The PDK used here is ASAP7 with modified .lib files: the timing, capacitance and power values were changed, while the .lef, .gds and wire RC files are unchanged. All results below are for the modified .lib, and differ from what the original PDK gives.

--- config.mk ---
export PLATFORM = asap7
export DESIGN_NAME = if_fetch_unit
export DESIGN_NICKNAME = d
export VERILOG_FILES = /design/src/rtl/if_fetch_unit_pkg.sv /design/src/rtl/if_fetch_unit_buf.sv /design/src/rtl/if_fetch_unit.sv
export SDC_FILE = /design/constraint.sdc
export NUM_CORES = 1
export LEC_CHECK = 0
export ABC_AREA = 0
export BC_NLDM_LIB_FILES = /design/modified/asap7sc7p5t_AO_RVT_FF_nldm_211120.lib /design/modified/asap7sc7p5t_INVBUF_RVT_FF_nldm_220122.lib /design/modified/asap7sc7p5t_OA_RVT_FF_nldm_211120.lib /design/modified/asap7sc7p5t_SIMPLE_RVT_FF_nldm_211120.lib /design/modified/asap7sc7p5t_SEQ_RVT_FF_nldm_220123.lib
export BUFFER_PORTS_ARGS = -buffer_cell BUFx4_ASAP7_75t_R
export CAP_MARGIN = 0
export CORE_ASPECT_RATIO = 0.7
export CORE_MARGIN = 1.5
export CORE_UTILIZATION = 50
export CORNER = BC
export CTS_CLUSTER_DIAMETER = 30
export DETAILED_ROUTE_END_ITERATION = 16
export GPL_TIMING_DRIVEN = 1
export PLACE_DENSITY_LB_ADDON = 0.15
export SYNTH_ARGS = -nofsm -noshare
export SYNTH_HDL_FRONTEND = slang
export SYNTH_SLANG_ARGS = --single-unit
--- constraint.sdc ---
# times in ps, capacitances in fF
create_clock -name clk -period 200 [get_ports clk]
set_clock_uncertainty 10 [all_clocks]
set_input_delay 30 -clock clk [delete_from_list [all_inputs] [get_ports clk]]
set_output_delay 30 -clock clk [all_outputs]
set_load 2 [all_outputs]
--- src/rtl/if_fetch_unit_pkg.sv ---
// Shared widths, nop encoding and fetch FSM state encoding for the instruction-fetch stage.
package if_fetch_unit_pkg;

    localparam int INSTR_WIDTH     = 32;
    localparam int INSTR_MEM_WIDTH = 32;

    localparam logic [INSTR_WIDTH-1:0] NOP_INSTR = 32'h0000_0013;

    typedef enum logic [1:0] {
        ST_IDLE = 2'd0,
        ST_WAIT = 2'd1,
        ST_DROP = 2'd2
    } fetch_state_e;

    function automatic logic [INSTR_MEM_WIDTH-1:0] word_align(input logic [INSTR_MEM_WIDTH-1:0] addr);
        return {addr[INSTR_MEM_WIDTH-1:2], 2'b00};
    endfunction

endpackage

--- src/rtl/if_fetch_unit_buf.sv ---
// Single-entry holding register for one fetched pc/instruction pair; presents a nop when empty.
module if_fetch_buf
    import if_fetch_unit_pkg::*;
(
    input  logic                       clk,
    input  logic                       rst,
    input  logic                       load,
    input  logic                       clear,
    input  logic                       consume,
    input  logic [INSTR_MEM_WIDTH-1:0] pc_in,
    input  logic [INSTR_WIDTH-1:0]     instr_in,
    output logic                       valid,
    output logic [INSTR_MEM_WIDTH-1:0] pc_out,
    output logic [INSTR_WIDTH-1:0]     instr_out
);

    logic                       valid_q, valid_d;
    logic [INSTR_MEM_WIDTH-1:0] pc_q, pc_d;
    logic [INSTR_WIDTH-1:0]     instr_q, instr_d;

    // A redirect clear outranks everything; load and consume never coincide.
    always_comb begin
        valid_d = valid_q;
        pc_d    = pc_q;
        instr_d = instr_q;
        if (clear) begin
            valid_d = 1'b0;
        end else if (load) begin
            valid_d = 1'b1;
            pc_d    = pc_in;
            instr_d = instr_in;
        end else if (consume) begin
            valid_d = 1'b0;
        end
    end

    always_ff @(posedge clk) begin
        if (rst) begin
            valid_q <= 1'b0;
            pc_q    <= '0;
            instr_q <= NOP_INSTR;
        end else begin
            valid_q <= valid_d;
            pc_q    <= pc_d;
            instr_q <= instr_d;
        end
    end

    assign valid     = valid_q;
    assign pc_out    = pc_q;
    assign instr_out = valid_q ? instr_q : NOP_INSTR;

endmodule

--- src/rtl/if_fetch_unit.sv ---
// Instruction-fetch stage: sequential PC generation, single-outstanding imem handshake,
// one-entry instruction buffer toward IF/ID, and EX redirects that discard stale responses.
module if_fetch_unit
    import if_fetch_unit_pkg::*;
#(
    parameter logic [INSTR_MEM_WIDTH-1:0] RESET_PC = '0,
    parameter logic [INSTR_MEM_WIDTH-1:0] PC_STEP  = 32'd4
) (
    input  logic                       clk,
    input  logic                       rst,
    input  logic                       if_id_en,
    input  logic                       redirect_valid,
    input  logic [INSTR_MEM_WIDTH-1:0] redirect_pc,
    output logic                       imem_req_valid,
    input  logic                       imem_req_ready,
    output logic [INSTR_MEM_WIDTH-1:0] imem_req_addr,
    input  logic                       imem_resp_valid,
    input  logic [INSTR_WIDTH-1:0]     imem_resp_data,
    output logic [INSTR_MEM_WIDTH-1:0] if_pc_out,
    output logic [INSTR_WIDTH-1:0]     if_instr,
    output logic                       if_stall,
    output logic                       flush,
    output fetch_state_e               dbg_state
);

    // Handshake: a request transfers on a cycle where imem_req_valid & imem_req_ready are both 1;
    // once raised, valid and addr stay stable until that transfer. The response is a one-cycle
    // imem_resp_valid pulse with no ready, at least one cycle after the accepting edge.

    fetch_state_e               state_q, state_d;
    logic [INSTR_MEM_WIDTH-1:0] fetch_pc_q, fetch_pc_d;
    logic [INSTR_MEM_WIDTH-1:0] req_pc_q, req_pc_d;
    logic                       buf_valid;
    logic                       buf_load;
    logic                       consume;
    logic                       req_fire;

    assign consume        = if_id_en & buf_valid;
    assign imem_req_valid = ~rst & (state_q == ST_IDLE) & ~redirect_valid & (~buf_valid | consume);
    assign imem_req_addr  = fetch_pc_q;
    assign req_fire       = imem_req_valid & imem_req_ready;

    always_comb begin
        state_d    = state_q;
        fetch_pc_d = fetch_pc_q;
        req_pc_d   = req_pc_q;
        buf_load   = 1'b0;
        case (state_q)
            ST_IDLE: begin
                if (req_fire) begin
                    req_pc_d   = fetch_pc_q;
                    fetch_pc_d = fetch_pc_q + PC_STEP;
                    state_d    = ST_WAIT;
                end
            end
            ST_WAIT: begin
                if (imem_resp_valid) begin
                    buf_load = ~redirect_valid;
                    state_d  = ST_IDLE;
                end else if (redirect_valid) begin
                    state_d = ST_DROP;
                end
            end
            ST_DROP: begin
                if (imem_resp_valid) begin
                    state_d = ST_IDLE;
                end
            end
            default: state_d = ST_IDLE;
        endcase
        // The redirect target always wins over the sequential increment.
        if (redirect_valid) begin
            fetch_pc_d = word_align(redirect_pc);
        end
    end

    always_ff @(posedge clk) begin
        if (rst) begin
            state_q    <= ST_IDLE;
            fetch_pc_q <= RESET_PC;
            req_pc_q   <= '0;
        end else begin
            state_q    <= state_d;
            fetch_pc_q <= fetch_pc_d;
            req_pc_q   <= req_pc_d;
        end
    end

    if_fetch_buf u_buf (
        .clk       (clk),
        .rst       (rst),
        .load      (buf_load),
        .clear     (redirect_valid),
        .consume   (consume),
        .pc_in     (req_pc_q),
        .instr_in  (imem_resp_data),
        .valid     (buf_valid),
        .pc_out    (if_pc_out),
        .instr_out (if_instr)
    );

    assign if_stall  = ~buf_valid;
    assign flush     = redirect_valid;
    assign dbg_state = state_q;

endmodule
--- asap7_excerpts/config.mk ---
# Some lines of asap7/config.mk
# A value set with ?= is a default, which the design's own settings replace.
export DONT_USE_CELLS          = *x1p*_ASAP7* *xp*_ASAP7*
export DONT_USE_CELLS          += SDF* ICG*
export IO_PLACER_H             ?= M4
export IO_PLACER_V             ?= M5
export MIN_ROUTING_LAYER       ?= M2
export MIN_CLK_ROUTING_LAYER   ?= M4
export MAX_ROUTING_LAYER       ?= M7
--- asap7_excerpts/tech.lef ---
# Some lines of asap7/lef/asap7_tech_1x_201209.lef
LAYER M1
  TYPE ROUTING ;
  DIRECTION VERTICAL ;
  PITCH 0.036 ;
  WIDTH 0.018 ;
END M1
LAYER M2
  TYPE ROUTING ;
  DIRECTION HORIZONTAL ;
  WIDTH 0.018 ;
  PITCH 0.045 0.036 ;
END M2
LAYER M3
  TYPE ROUTING ;
  DIRECTION VERTICAL ;
  PITCH 0.036 ;
  WIDTH 0.018 ;
END M3
LAYER M4
  TYPE ROUTING ;
  DIRECTION HORIZONTAL ;
  PITCH 0.048 ;
  WIDTH 0.024 ;
END M4
LAYER M5
  TYPE ROUTING ;
  DIRECTION VERTICAL ;
  PITCH 0.048 ;
  WIDTH 0.024 ;
END M5
LAYER M6
  TYPE ROUTING ;
  DIRECTION HORIZONTAL ;
  PITCH 0.064 ;
  WIDTH 0.032 ;
END M6
LAYER M7
  TYPE ROUTING ;
  DIRECTION VERTICAL ;
  PITCH 0.064 ;
  WIDTH 0.032 ;
  TYPE ROUTING ;
  DIRECTION VERTICAL ;
END M7
# Some lines of asap7/lef/asap7sc7p5t_28_R_1x_220121a.lef
SITE asap7sc7p5t
  CLASS CORE ;
  SIZE 0.054 BY 0.270 ;
END asap7sc7p5t
--- asap7_excerpts/setRC.tcl ---
# Some lines of asap7/setRC.tcl
# Resistance in kohm and capacitance in fF, per um of wire. Final timing uses extracted values instead.
set_layer_rc -layer M2 -resistance 4.62311E-02 -capacitance 1.84542E-01
set_layer_rc -layer M3 -resistance 3.63251E-02 -capacitance 1.53955E-01
set_layer_rc -layer M4 -resistance 2.03083E-02 -capacitance 1.89434E-01
set_layer_rc -layer M5 -resistance 1.93005E-02 -capacitance 1.71593E-01
set_layer_rc -layer M6 -resistance 1.18619E-02 -capacitance 1.76146E-01
set_layer_rc -layer M7 -resistance 1.25311E-02 -capacitance 1.47030E-01
set_wire_rc -signal -resistance 3.23151E-02 -capacitance 1.73323E-01
set_wire_rc -clock -resistance 5.13971E-02 -capacitance 1.44549E-01
--- asap7_excerpts/modified/cells.lib ---
/* Modified .lib (not the original ASAP7 values) */
/* Excerpt of the modified library that the flow read. It holds, for a selection of cell families,
   the type with the most total area after synthesis. It also covers part of the worst setup path
   after synthesis. Delay tables are given for some arcs of that path, cut to the rows and columns
   near its slews and loads. Of an arc's conditions, only those that set its delay on the path are
   kept. Further tables are examples, with their first few index points only. All files have the
   units and conditions of the first. Everything else is left out. */
/* /design/modified/asap7sc7p5t_AO_RVT_FF_nldm_211120.lib (modified) */
library (asap7sc7p5t_AO_RVT_FF_nldm_211120) {
  delay_model : table_lookup;
  capacitive_load_unit (1,ff);
  leakage_power_unit : "1pW";
  time_unit : "1ps";
  voltage_unit : "1V";
  input_threshold_pct_fall : 50;
  input_threshold_pct_rise : 50;
  nom_voltage : 0.77;
  output_threshold_pct_fall : 50;
  output_threshold_pct_rise : 50;
  slew_lower_threshold_pct_fall : 10;
  slew_lower_threshold_pct_rise : 10;
  slew_upper_threshold_pct_fall : 90;
  slew_upper_threshold_pct_rise : 90;
  lu_table_template (delay_template_7x7_x1) {
    variable_1 : input_net_transition;
    variable_2 : total_output_net_capacitance;
  }
  cell (AOI21x1_ASAP7_75t_R) {
    area : 0.11664;
    leakage_power () {
      value : 147.85;
    }
    pin (Y) {
      direction : output;
      function : "(!A1 * !B) + (!A2 * !B)";
      max_capacitance : 23.04;
      timing () {
        related_pin : "A1";
        timing_sense : negative_unate;
        timing_type : combinational;
        cell_rise (delay_template_7x7_x1) {
          index_1 ("5, 10");
          index_2 ("0.36, 0.72");
          values ( \
            "5.72941, 6.7242", \
            "6.63202, 7.73791" \
          );
        }
      }
    }
    pin (A1) {
      direction : input;
      capacitance : 1.09102;
    }
    pin (A2) {
      direction : input;
      capacitance : 0.958998;
    }
    pin (B) {
      direction : input;
      capacitance : 1.09263;
    }
  }
}
/* /design/modified/asap7sc7p5t_INVBUF_RVT_FF_nldm_220122.lib (modified) */
library (asap7sc7p5t_INVBUF_RVT_FF_nldm_211120) {
  lu_table_template (delay_template_7x7_x1) {
    variable_1 : input_net_transition;
    variable_2 : total_output_net_capacitance;
  }
  cell (BUFx2_ASAP7_75t_R) {
    area : 0.0729;
    leakage_power () {
      value : 100.895;
    }
    pin (Y) {
      direction : output;
      function : "A";
      max_capacitance : 92.16;
    }
    pin (A) {
      direction : input;
      capacitance : 0.652057;
    }
  }
  cell (BUFx6f_ASAP7_75t_R) {
    area : 0.1458;
    pin (Y) {
      direction : output;
      function : "A";
      max_capacitance : 184.32;
      timing () {
        related_pin : "A";
        timing_sense : positive_unate;
        timing_type : combinational;
        cell_fall (delay_template_7x7_x1) {
          index_1 ("5, 10, 20");
          index_2 ("5.76, 11.52");
          values ( \
            "8.77338, 10.5822", \
            "9.88951, 11.7117", \
            "11.9359, 13.7247" \
          );
        }
      }
    }
    pin (A) {
      direction : input;
      capacitance : 1.50647;
    }
  }
  cell (INVx1_ASAP7_75t_R) {
    area : 0.04374;
    leakage_power () {
      value : 41.4226;
    }
    pin (Y) {
      direction : output;
      function : "!A";
      max_capacitance : 46.08;
      timing () {
        related_pin : "A";
        timing_sense : negative_unate;
        timing_type : combinational;
        cell_rise (delay_template_7x7_x1) {
          index_1 ("5, 10, 20");
          index_2 ("0.72, 1.44, 2.88");
          values ( \
            "2.98587, 4.12121, 6.34439", \
            "3.83558, 5.088, 7.30116", \
            "5.03808, 6.70167, 9.32309" \
          );
        }
      }
    }
    pin (A) {
      direction : input;
      capacitance : 0.594833;
    }
  }
}
/* /design/modified/asap7sc7p5t_OA_RVT_FF_nldm_211120.lib (modified) */
library (asap7sc7p5t_OA_RVT_FF_nldm_211120) {
  lu_table_template (delay_template_7x7_x1) {
    variable_1 : input_net_transition;
    variable_2 : total_output_net_capacitance;
  }
  power_lut_template (power_template_7x7_x1) {
    variable_1 : input_transition_time;
    variable_2 : total_output_net_capacitance;
  }
  cell (OA211x2_ASAP7_75t_R) {
    area : 0.11664;
    leakage_power () {
      value : 145.028;
    }
    pin (Y) {
      direction : output;
      function : "(A1 * B * C) + (A2 * B * C)";
      max_capacitance : 92.16;
      timing () {
        related_pin : "B";
        timing_sense : positive_unate;
        timing_type : combinational;
        when : "(A1 * A2 * C)";
        cell_fall (delay_template_7x7_x1) {
          index_1 ("5, 10, 20");
          index_2 ("1.44, 2.88");
          values ( \
            "15.0868, 16.7854", \
            "16.0212, 17.7178", \
            "17.8665, 19.5655" \
          );
        }
      }
      internal_power () {
        related_pin : "C";
        when : "(!A1 * A2 * B)";
        rise_power (power_template_7x7_x1) {
          index_1 ("5, 10");
          index_2 ("1.44, 2.88");
          values ( \
            "0.341038, 0.349954", \
            "0.337875, 0.346489" \
          );
        }
      }
    }
    pin (A1) {
      direction : input;
      capacitance : 0.519519;
    }
    pin (A2) {
      direction : input;
      capacitance : 0.547602;
    }
    pin (B) {
      direction : input;
      capacitance : 0.419536;
    }
    pin (C) {
      direction : input;
      capacitance : 0.429371;
    }
  }
}
/* /design/modified/asap7sc7p5t_SIMPLE_RVT_FF_nldm_211120.lib (modified) */
library (asap7sc7p5t_SIMPLE_RVT_FF_nldm_250407) {
  lu_table_template (delay_template_7x7) {
    variable_1 : input_net_transition;
    variable_2 : total_output_net_capacitance;
  }
  power_lut_template (power_template_7x7) {
    variable_1 : input_transition_time;
    variable_2 : total_output_net_capacitance;
  }
  cell (AND2x2_ASAP7_75t_R) {
    area : 0.08748;
    cell_leakage_power : 100.528;
    leakage_power () {
      value : 100.528;
    }
    pin (Y) {
      direction : output;
      function : "(A * B)";
      max_capacitance : 92.16;
      timing () {
        related_pin : "A";
        timing_sense : positive_unate;
        timing_type : combinational;
        cell_rise (delay_template_7x7) {
          index_1 ("5, 10");
          index_2 ("1.44, 2.88");
          values ( \
            "8.50268, 9.9586", \
            "9.07021, 10.5247" \
          );
        }
      }
    }
    pin (A) {
      direction : input;
      capacitance : 0.497664;
    }
    pin (B) {
      direction : input;
      capacitance : 0.50777;
    }
  }
  cell (NAND2x1_ASAP7_75t_R) {
    area : 0.08748;
    cell_leakage_power : 82.5158;
    leakage_power () {
      value : 82.5158;
    }
    pin (Y) {
      direction : output;
      function : "(!A) + (!B)";
      max_capacitance : 46.08;
      timing () {
        related_pin : "A";
        timing_sense : negative_unate;
        timing_type : combinational;
        cell_rise (delay_template_7x7) {
          index_1 ("5, 10, 20");
          index_2 ("0.72, 1.44, 2.88");
          values ( \
            "7.057, 8.87905, 12.4209", \
            "8.54852, 10.3815, 13.9474", \
            "11.1878, 13.3687, 17.0752" \
          );
        }
      }
      internal_power () {
        related_pin : "B";
        rise_power (power_template_7x7) {
          index_1 ("5, 10, 20");
          index_2 ("0.72, 1.44, 2.88");
          values ( \
            "0.300431, 0.328468, 0.354121", \
            "0.274011, 0.298336, 0.326629", \
            "0.26467, 0.279222, 0.298745" \
          );
        }
      }
    }
    pin (A) {
      direction : input;
      capacitance : 1.17609;
    }
    pin (B) {
      direction : input;
      capacitance : 1.1778;
    }
  }
  cell (NOR2x1_ASAP7_75t_R) {
    area : 0.08748;
    cell_leakage_power : 49.5427;
    leakage_power () {
      value : 49.5427;
    }
    pin (Y) {
      direction : output;
      function : "(!A * !B)";
      max_capacitance : 46.08;
      timing () {
        related_pin : "A";
        timing_sense : negative_unate;
        timing_type : combinational;
        cell_rise (delay_template_7x7) {
          index_1 ("5, 10");
          index_2 ("0.72, 1.44, 2.88");
          values ( \
            "7.2763, 9.30214, 13.2644", \
            "8.58328, 10.6738, 14.6559" \
          );
        }
      }
    }
    pin (A) {
      direction : input;
      capacitance : 1.19838;
    }
    pin (B) {
      direction : input;
      capacitance : 1.21461;
    }
  }
  cell (OR3x1_ASAP7_75t_R) {
    area : 0.08748;
    cell_leakage_power : 66.2541;
    leakage_power () {
      value : 66.2541;
    }
    pin (Y) {
      direction : output;
      function : "(A) + (B) + (C)";
      max_capacitance : 46.08;
      timing () {
        related_pin : "A";
        timing_sense : positive_unate;
        timing_type : combinational;
        cell_fall (delay_template_7x7) {
          index_1 ("5, 10");
          index_2 ("1.44, 2.88");
          values ( \
            "15.0114, 18.1161", \
            "15.9033, 19.0129" \
          );
        }
      }
    }
    pin (A) {
      direction : input;
      capacitance : 0.601399;
    }
    pin (B) {
      direction : input;
      capacitance : 0.564132;
    }
    pin (C) {
      direction : input;
      capacitance : 0.594567;
    }
  }
  cell (OR4x1_ASAP7_75t_R) {
    area : 0.10206;
    pin (Y) {
      direction : output;
      function : "(A) + (B) + (C) + (D)";
      max_capacitance : 46.08;
      timing () {
        related_pin : "B";
        timing_sense : positive_unate;
        timing_type : combinational;
        cell_fall (delay_template_7x7) {
          index_1 ("20, 40");
          index_2 ("1.44, 2.88");
          values ( \
            "21.677, 25.1103", \
            "24.5689, 28.0542" \
          );
        }
      }
    }
    pin (A) {
      direction : input;
      capacitance : 0.604376;
    }
    pin (B) {
      direction : input;
      capacitance : 0.564553;
    }
    pin (C) {
      direction : input;
      capacitance : 0.563347;
    }
    pin (D) {
      direction : input;
      capacitance : 0.580008;
    }
  }
  cell (TIELOx1_ASAP7_75t_R) {
    area : 0.04374;
    cell_leakage_power : 1.38074;
    leakage_power () {
      value : 1.38074;
    }
    pin (L) {
      direction : output;
      function : "0";
    }
  }
  cell (XNOR2x2_ASAP7_75t_R) {
    area : 0.16038;
    cell_leakage_power : 263.964;
    leakage_power () {
      value : 263.964;
    }
    pin (Y) {
      direction : output;
      function : "(A * B) + (!A * !B)";
      max_capacitance : 92.16;
      timing () {
        related_pin : "A";
        timing_sense : non_unate;
        timing_type : combinational;
        cell_rise (delay_template_7x7) {
          index_1 ("5, 10, 20");
          index_2 ("1.44, 2.88, 5.76");
          values ( \
            "18.2471, 20.2424, 23.8247", \
            "19.2638, 21.2639, 24.8426", \
            "21.0434, 23.0409, 26.6288" \
          );
        }
      }
    }
    pin (A) {
      direction : input;
      capacitance : 0.952371;
    }
    pin (B) {
      direction : input;
      capacitance : 0.892619;
    }
  }
}
/* /design/modified/asap7sc7p5t_SEQ_RVT_FF_nldm_220123.lib (modified) */
library (asap7sc7p5t_SEQ_RVT_FF_nldm_220123) {
  lu_table_template (delay_template_7x7) {
    variable_1 : input_net_transition;
    variable_2 : total_output_net_capacitance;
  }
  power_lut_template (passive_power_template_7x1) {
    variable_1 : input_transition_time;
  }
  cell (DFFHQNx1_ASAP7_75t_R) {
    area : 0.2916;
    leakage_power () {
      value : 156.726;
    }
    pin (QN) {
      direction : output;
      function : "IQN";
      max_capacitance : 46.08;
      timing () {
        related_pin : "CLK";
        timing_sense : non_unate;
        timing_type : rising_edge;
        cell_fall (delay_template_7x7) {
          index_1 ("5, 10, 20");
          index_2 ("1.44, 2.88, 5.76, 11.52");
          values ( \
            "35.789, 41.5655, 50.4255, 65.2031", \
            "37.3171, 43.095, 51.954, 66.7169", \
            "40.0331, 45.8049, 54.6668, 69.46" \
          );
        }
      }
    }
    pin (CLK) {
      direction : input;
      capacitance : 0.579431;
      internal_power () {
        when : "(!D * !QN)";
        fall_power (passive_power_template_7x1) {
          index_1 ("5, 10");
          values ( \
            "1.24089, 1.23088" \
          );
        }
      }
    }
    pin (D) {
      direction : input;
      capacitance : 0.689698;
    }
    ff (IQN,IQNN) {
      clocked_on : "CLK";
      next_state : "!D";
    }
  }
}
Results with the modified .lib:
Word level (Yosys, flattened, before mapping)
Index checks and enable logic that the tools add are counted.
Widths: inputs -> output; s select.

word-level totals
  bits in registers = 131
  bits of input ports = 70
  output and inout bits = 101
  logic and storage cells = 44

operators by class
  $add $sub $neg = 1
  equal/unequal tests = 5
  muxes and demuxes = 13
  bitwise operators = 9
  reductions and logical operators = 9

operator list
  kind                   count
  $mux 32                4
  $add 32x3->32 const B  1
  $mux 2                 4
  $pmux 2 s3             1
  $reduce_and 2->1       3
  $reduce_bool 2->1      3
  $and 1x1->1            5
  $mux 1                 4
  $ne 2x2->1 const B     2
  $ne 3x3->1 const B     1
  $not 1->1              3
  $reduce_and 3->1       1
  $eq 2x1->1 const B     1
  $eq 2x2->1 const B     1
  $logic_not 2->1        1
  $reduce_or 2->1        1
  $or 1x1->1             1

Longest topological paths before layout
  depth in word-level cells = 8
  mapped depth = 8
  gate-level depth less buffers = 5

Hierarchy
Synthesis repeated with hierarchy kept, for this count alone.

unflattened totals
  cells, all modules = 747
  area, all modules = 92.568 um^2

modules (own cells, without submodules)
  module         times used  cells an instance  area each (um^2)  seq. area each (um^2)
  if_fetch_unit  1           421                51.409            18.079
  if_fetch_buf   1           326                41.159            18.954

Worst setup path before layout
Ideal clock, no wire load.

  path type = reg2reg
  start point = register fetch_pc_q[3], in the netlist imem_req_addr[3]
  end point = register fetch_pc_q[28], in the netlist imem_req_addr[28]
  library setup time = 6.4 ps
  arrival = 165.3 ps
  required time = 183.6 ps
  slack = 18.4 ps
  stages on the path, launching flop included = 8
  path buffers = 2
  clock period less this slack = 181.6 ps
  cells stage by stage = DFFHQNx1 -> OR4x1 -> BUFx6f -> OR3x1 -> BUFx6f -> OR5x1 -> OR4x1 -> OA211x2

on the way
  cells in the longest elaborated chain, start to end = 4

RTL lines
  item                    line                 text
  start, declared         if_fetch_unit.sv:31  logic [INSTR_MEM_WIDTH-1:0] fetch_pc_q, fetch_pc_d;
  start signal, assigned  if_fetch_unit.sv:84  fetch_pc_q <= fetch_pc_d;
  $add 32x3->32           if_fetch_unit.sv:52  fetch_pc_d = fetch_pc_q + PC_STEP;
  $mux 32                 if_fetch_unit.sv:50  if (req_fire) begin
  $mux 32                 if_fetch_unit.sv:48  case (state_q)
  $mux 32                 if_fetch_unit.sv:72  if (redirect_valid) begin

Every way passes these cells. The select of a mux whose other input is x is not followed.
A chain may end at the register's enable or synchronous reset.

Final worst setup path
  start point = register u_buf.valid_q, in the netlist u_buf.valid
  end point = output if_instr[23]

on the way
  cells in the longest elaborated chain, start to end = 1

RTL lines
  item                    line                     text
  start, declared         if_fetch_unit_buf.sv:17  logic valid_q, valid_d;
  start signal, assigned  if_fetch_unit_buf.sv:43  valid_q <= valid_d;
  $mux 32                 if_fetch_unit_buf.sv:51  assign instr_out = valid_q ? instr_q : NOP_INSTR;
  end, declared           if_fetch_unit.sv:20      output logic [INSTR_WIDTH-1:0] if_instr,

Every way passes these cells.

Cells and area after synthesis, for the excerpt's cell types
instances and area
  cell                           count  total area (um^2)
  DFFHQNx1                       125    36.450
  OA211x2                        89     10.381
  NAND2x1                        95     8.311
  NOR2x1                         47     4.112
  BUFx2                          52     3.791
  INVx1                          76     3.324
  OR3x1                          23     2.012
  OR4x1                          15     1.531
  AOI21x1                        13     1.516
  AND2x2                         13     1.137
  XNOR2x2                        2      0.321
  BUFx6f                         2      0.292
  TIELOx1                        1      0.044
  types not in the excerpt (19)  109    12.043
  all cells                      662    85.264

Worst setup path after synthesis, arc by arc
Ideal clock, no wire load.

start of the path
  path type = reg2reg
  launch clock arrival = 0.0 ps

arc by arc
  cell      timing arc  transitions   input slew (ps)  output load (fF)  cell delay (ps)
  DFFHQNx1  CLK to QN   rise to fall  0.0              4.66              45.5
  OR4x1     B to Y      fall to fall  33.1             1.50              23.7
  BUFx6f    A to Y      fall to fall  10.5             6.16              10.1
  OR3x1     A to Y      fall to fall  5.7              1.50              15.3
  BUFx6f    A to Y      fall to fall  9.1              6.23              9.8
  OR5x1     B to Y      fall to fall  5.7              3.29              27.2
  OR4x1     D to Y      fall to fall  17.9             0.41              19.2
  OA211x2   B to Y      fall to fall  6.2              0.69              14.4

at the end point
  arrival = 165.3 ps
  required time = 183.6 ps
  slack = 18.4 ps

Results with the modified .lib:
==> flow_summary.json <==
{
  "status": "finished clean",
  "cts_sinks": 125,
  "reg2reg_depth": 5,
  "core_um2": 168,
  "p_leak_nw": 90.9,
  "grt_pass1_vias": 6463,
  "via_per_inst": 7.01,
  "hold_path.class": "in2reg",
  "area_growth_pct": 35.9,
  "internal_power_mw": 3.04,
  "fmax_mhz": 5070,
  "clkLatencyLatePin_ps": 41,
  "synth_top_area_frac": 0.427,
  "wl_m2_um": 791,
  "ir_drop_uv": 14900,
  "worstHoldStart": "redirect_pc[10]",
  "setup_violations": 0,
  "drtAntennaViolNets": 0,
  "htreeDepth": 4,
  "num_vias": 7041,
  "ctsLongestPathBuffers": 2,
  "drv_cap": 0,
  "worstMarginPinSlew_ps": 84.3,
  "diodes": 0,
  "synth_area_leaders": "DFFHQNx1, OA211x2, NAND2x1",
  "yosysTopAreaCell": "DFFHQNx1",
  "whs_ps": 1.84,
  "wirelength_um": 2050,
  "maxSlewViolCount": 0,
  "power_switching_share": 0.166,
  "ys_seq_area_frac": 0.427,
  "firstDrtPassIters": 4,
  "cts_tree": "built",
  "wl_m4_um": 261,
  "rsz0062_at_grt": "false",
  "io_buffers": 164,
  "m3WireLength_um": 885,
  "synth_seq_cells": 125,
  "num_rows": 40,
  "wl_per_cell_um": 2.04,
  "io_pins": 171,
  "period_minus_slack_ps": 197,
  "syn_inst": 662,
  "cp.arrival_ps": 157,
  "seq_power_share": 0.472,
  "grt-ovfl-total": 0,
  "criticalPathCategory": "reg2out",
  "share_comb_of_total_power": 0.104,
  "final_cell_mix": "BUFx4, DFFHQNx1, NAND2x1, OA211x2, BUFx2",
  "period_share": 0.985,
  "relSlewSlack": 0.737,
  "drive_gt1_frac": 0.500,
  "hold_viol": 0,
  "gr-usage-all-layers": 0.0947,
  "final_common_cell": "BUFx4",
  "grt_max_degree": 62,
  "cts_buffers": 17,
  "clkPwrFrac": 0.424,
  "layout.nets": 982,
  "dieArea_um2": 259,
  "start_util": 0.508,
  "powerDensity_nw_per_um2": 31400,
  "critical_path_peak_fanout": 31,
  "clk_pin_slew_worst_paths_ps": 8,
  "synth.distinct_cells": 32,
  "root_buffer": "BUFx4",
  "holdPathStages": 3,
  "synth_area_per_cell_um2": 0.129,
  "synthesis.area_um2": 85.3,
  "grt_pass1_wl_um": 3190,
  "place_congestion": 0.556,
  "die_x_um": 18.6,
  "fill_cells": 816,
  "endpoint_kind": "primary output",
  "yosysWarningCount": 1,
  "fp.dieH_um": 13.9,
  "startpoint": "u_buf.valid",
  "drc_errors": 0,
  "timing.setup.tns_ps": 0,
  "cp_data_required_time_ps": 160,
  "critPathLaunchType": "register",
  "switchingPower_mw": 0.606,
  "drt_iter0_drc": 169,
  "r2r_start": "imem_req_addr[2]",
  "dp_hpwl_um": 1520
}
==> Yosys cell counts <==
library cell / count
DFFHQNx1: 125
NAND2x1: 95
OA211x2: 89
INVx1: 76
BUFx2: 52
NOR2x1: 47
OA21x2: 32
OR3x1: 23
AO21x1: 17
OR4x1: 15
AND2x2: 13
AOI21x1: 13
AO32x1: 11
AND3x1: 8
OR2x2: 7
AND5x1: 5
AOI211x1: 4
OR5x1: 4
AO221x1: 3
AO22x1: 3
OAI21x1: 3
AND4x1: 2
BUFx6f: 2
NOR3x1: 2
OA31x2: 2
OAI22x1: 2
XNOR2x2: 2
AO21x2: 1
OR2x4: 1
OR4x2: 1
TIELOx1: 1
XNOR2x1: 1
==> power groups by stage <==
stage,Combinational [mW],Clock (mW),Sequential [mW]
global route,0.393,1.58,1.72
finish,0.379,1.54,1.72
global placement,0.324,0,1.75
detailed placement,0.326,0,1.75
CTS,0.378,1.55,1.72
floorplan,0.185,0,1.75
==> through the flow <==
stage	power, mW	utilization	area [µm²]	cells	worst slack, ps
6_report	3.64	0.690	116	1004	2.91
4_1_cts	3.65	0.688	116	1001	1.85
5_1_grt	3.69	0.690	116	1004	1.70
3_5_place_dp	2.08	0.617	104	886	6.42
3_3_place_gp	2.08	0.617	104	886	8.82
2_1_floorplan	1.94	-	85.4	665	18.4
==> final timing paths <==
| kind | end | slack (ps) |
|---|---|---|
| worst max-delay path | if_instr[23] | 3 |
| worst min-delay path | imem_req_addr[10] | 2 |
| worst max register to register | imem_req_addr[28] | 10 |
| worst min register to register | u_buf.pc_out[19] | 29 |
==> critical path, cell delays in order, from the launching register on <==
cell and delay (ps):
DFFHQNx1 39, BUFx5 20, NOR2x1 19, BUFx4 16
==> cell type report <==
type	instances	area (µm²)	area share
Clock buffer	22	4.97	0.0429
Clock inverter	9	0.846	0.00730
Inverter	76	3.32	0.0287
Multi-Input combinational cell	406	41.5	0.358
Sequential cell	125	36.5	0.315
Tap cell	80	2.33	0.0201
Tie cell	4	0.175	0.00151
Timing Repair Buffer	282	26.2	0.227
==> sequential cells by signal (all words and copies together) (netlist names) <==
register	cells
u_buf.valid	1
dbg_state	2
imem_req_addr	30
u_buf.instr_q	32
req_pc_q	30
u_buf.pc_out	30
==> cell families (layout without fill, tap and decap cells) <==
family,count (synthesis),after routing,synth area share
compound gates,180,180,0.242
xor+xnor,3,3,0.00581
buf+inv,130,389,0.0869
flops,125,125,0.427
other cells,1,4,0.000513
simple gates,223,223,0.237
==> what timing repair did <==
action / 4_1_cts / 5_1_grt
hold buffers: 84 / 2
hold endpoints to repair: 49 / 2
endpoints found under the setup margin: 1 / 17
setup buffers: 0 / 1
gates resized for setup: 1 / 4
==> routing by layer <==
layer	vias to the layer above	global-route usage	part of all wire
M7	-	0	0
M6	0	0	0
M5	0	0.0357	0.053
M4	121	0.0412	0.13
M3	481	0.166	0.43
M2	3676	0.226	0.39
M1	2763	-	-
(Power assumes the default switching activity.)
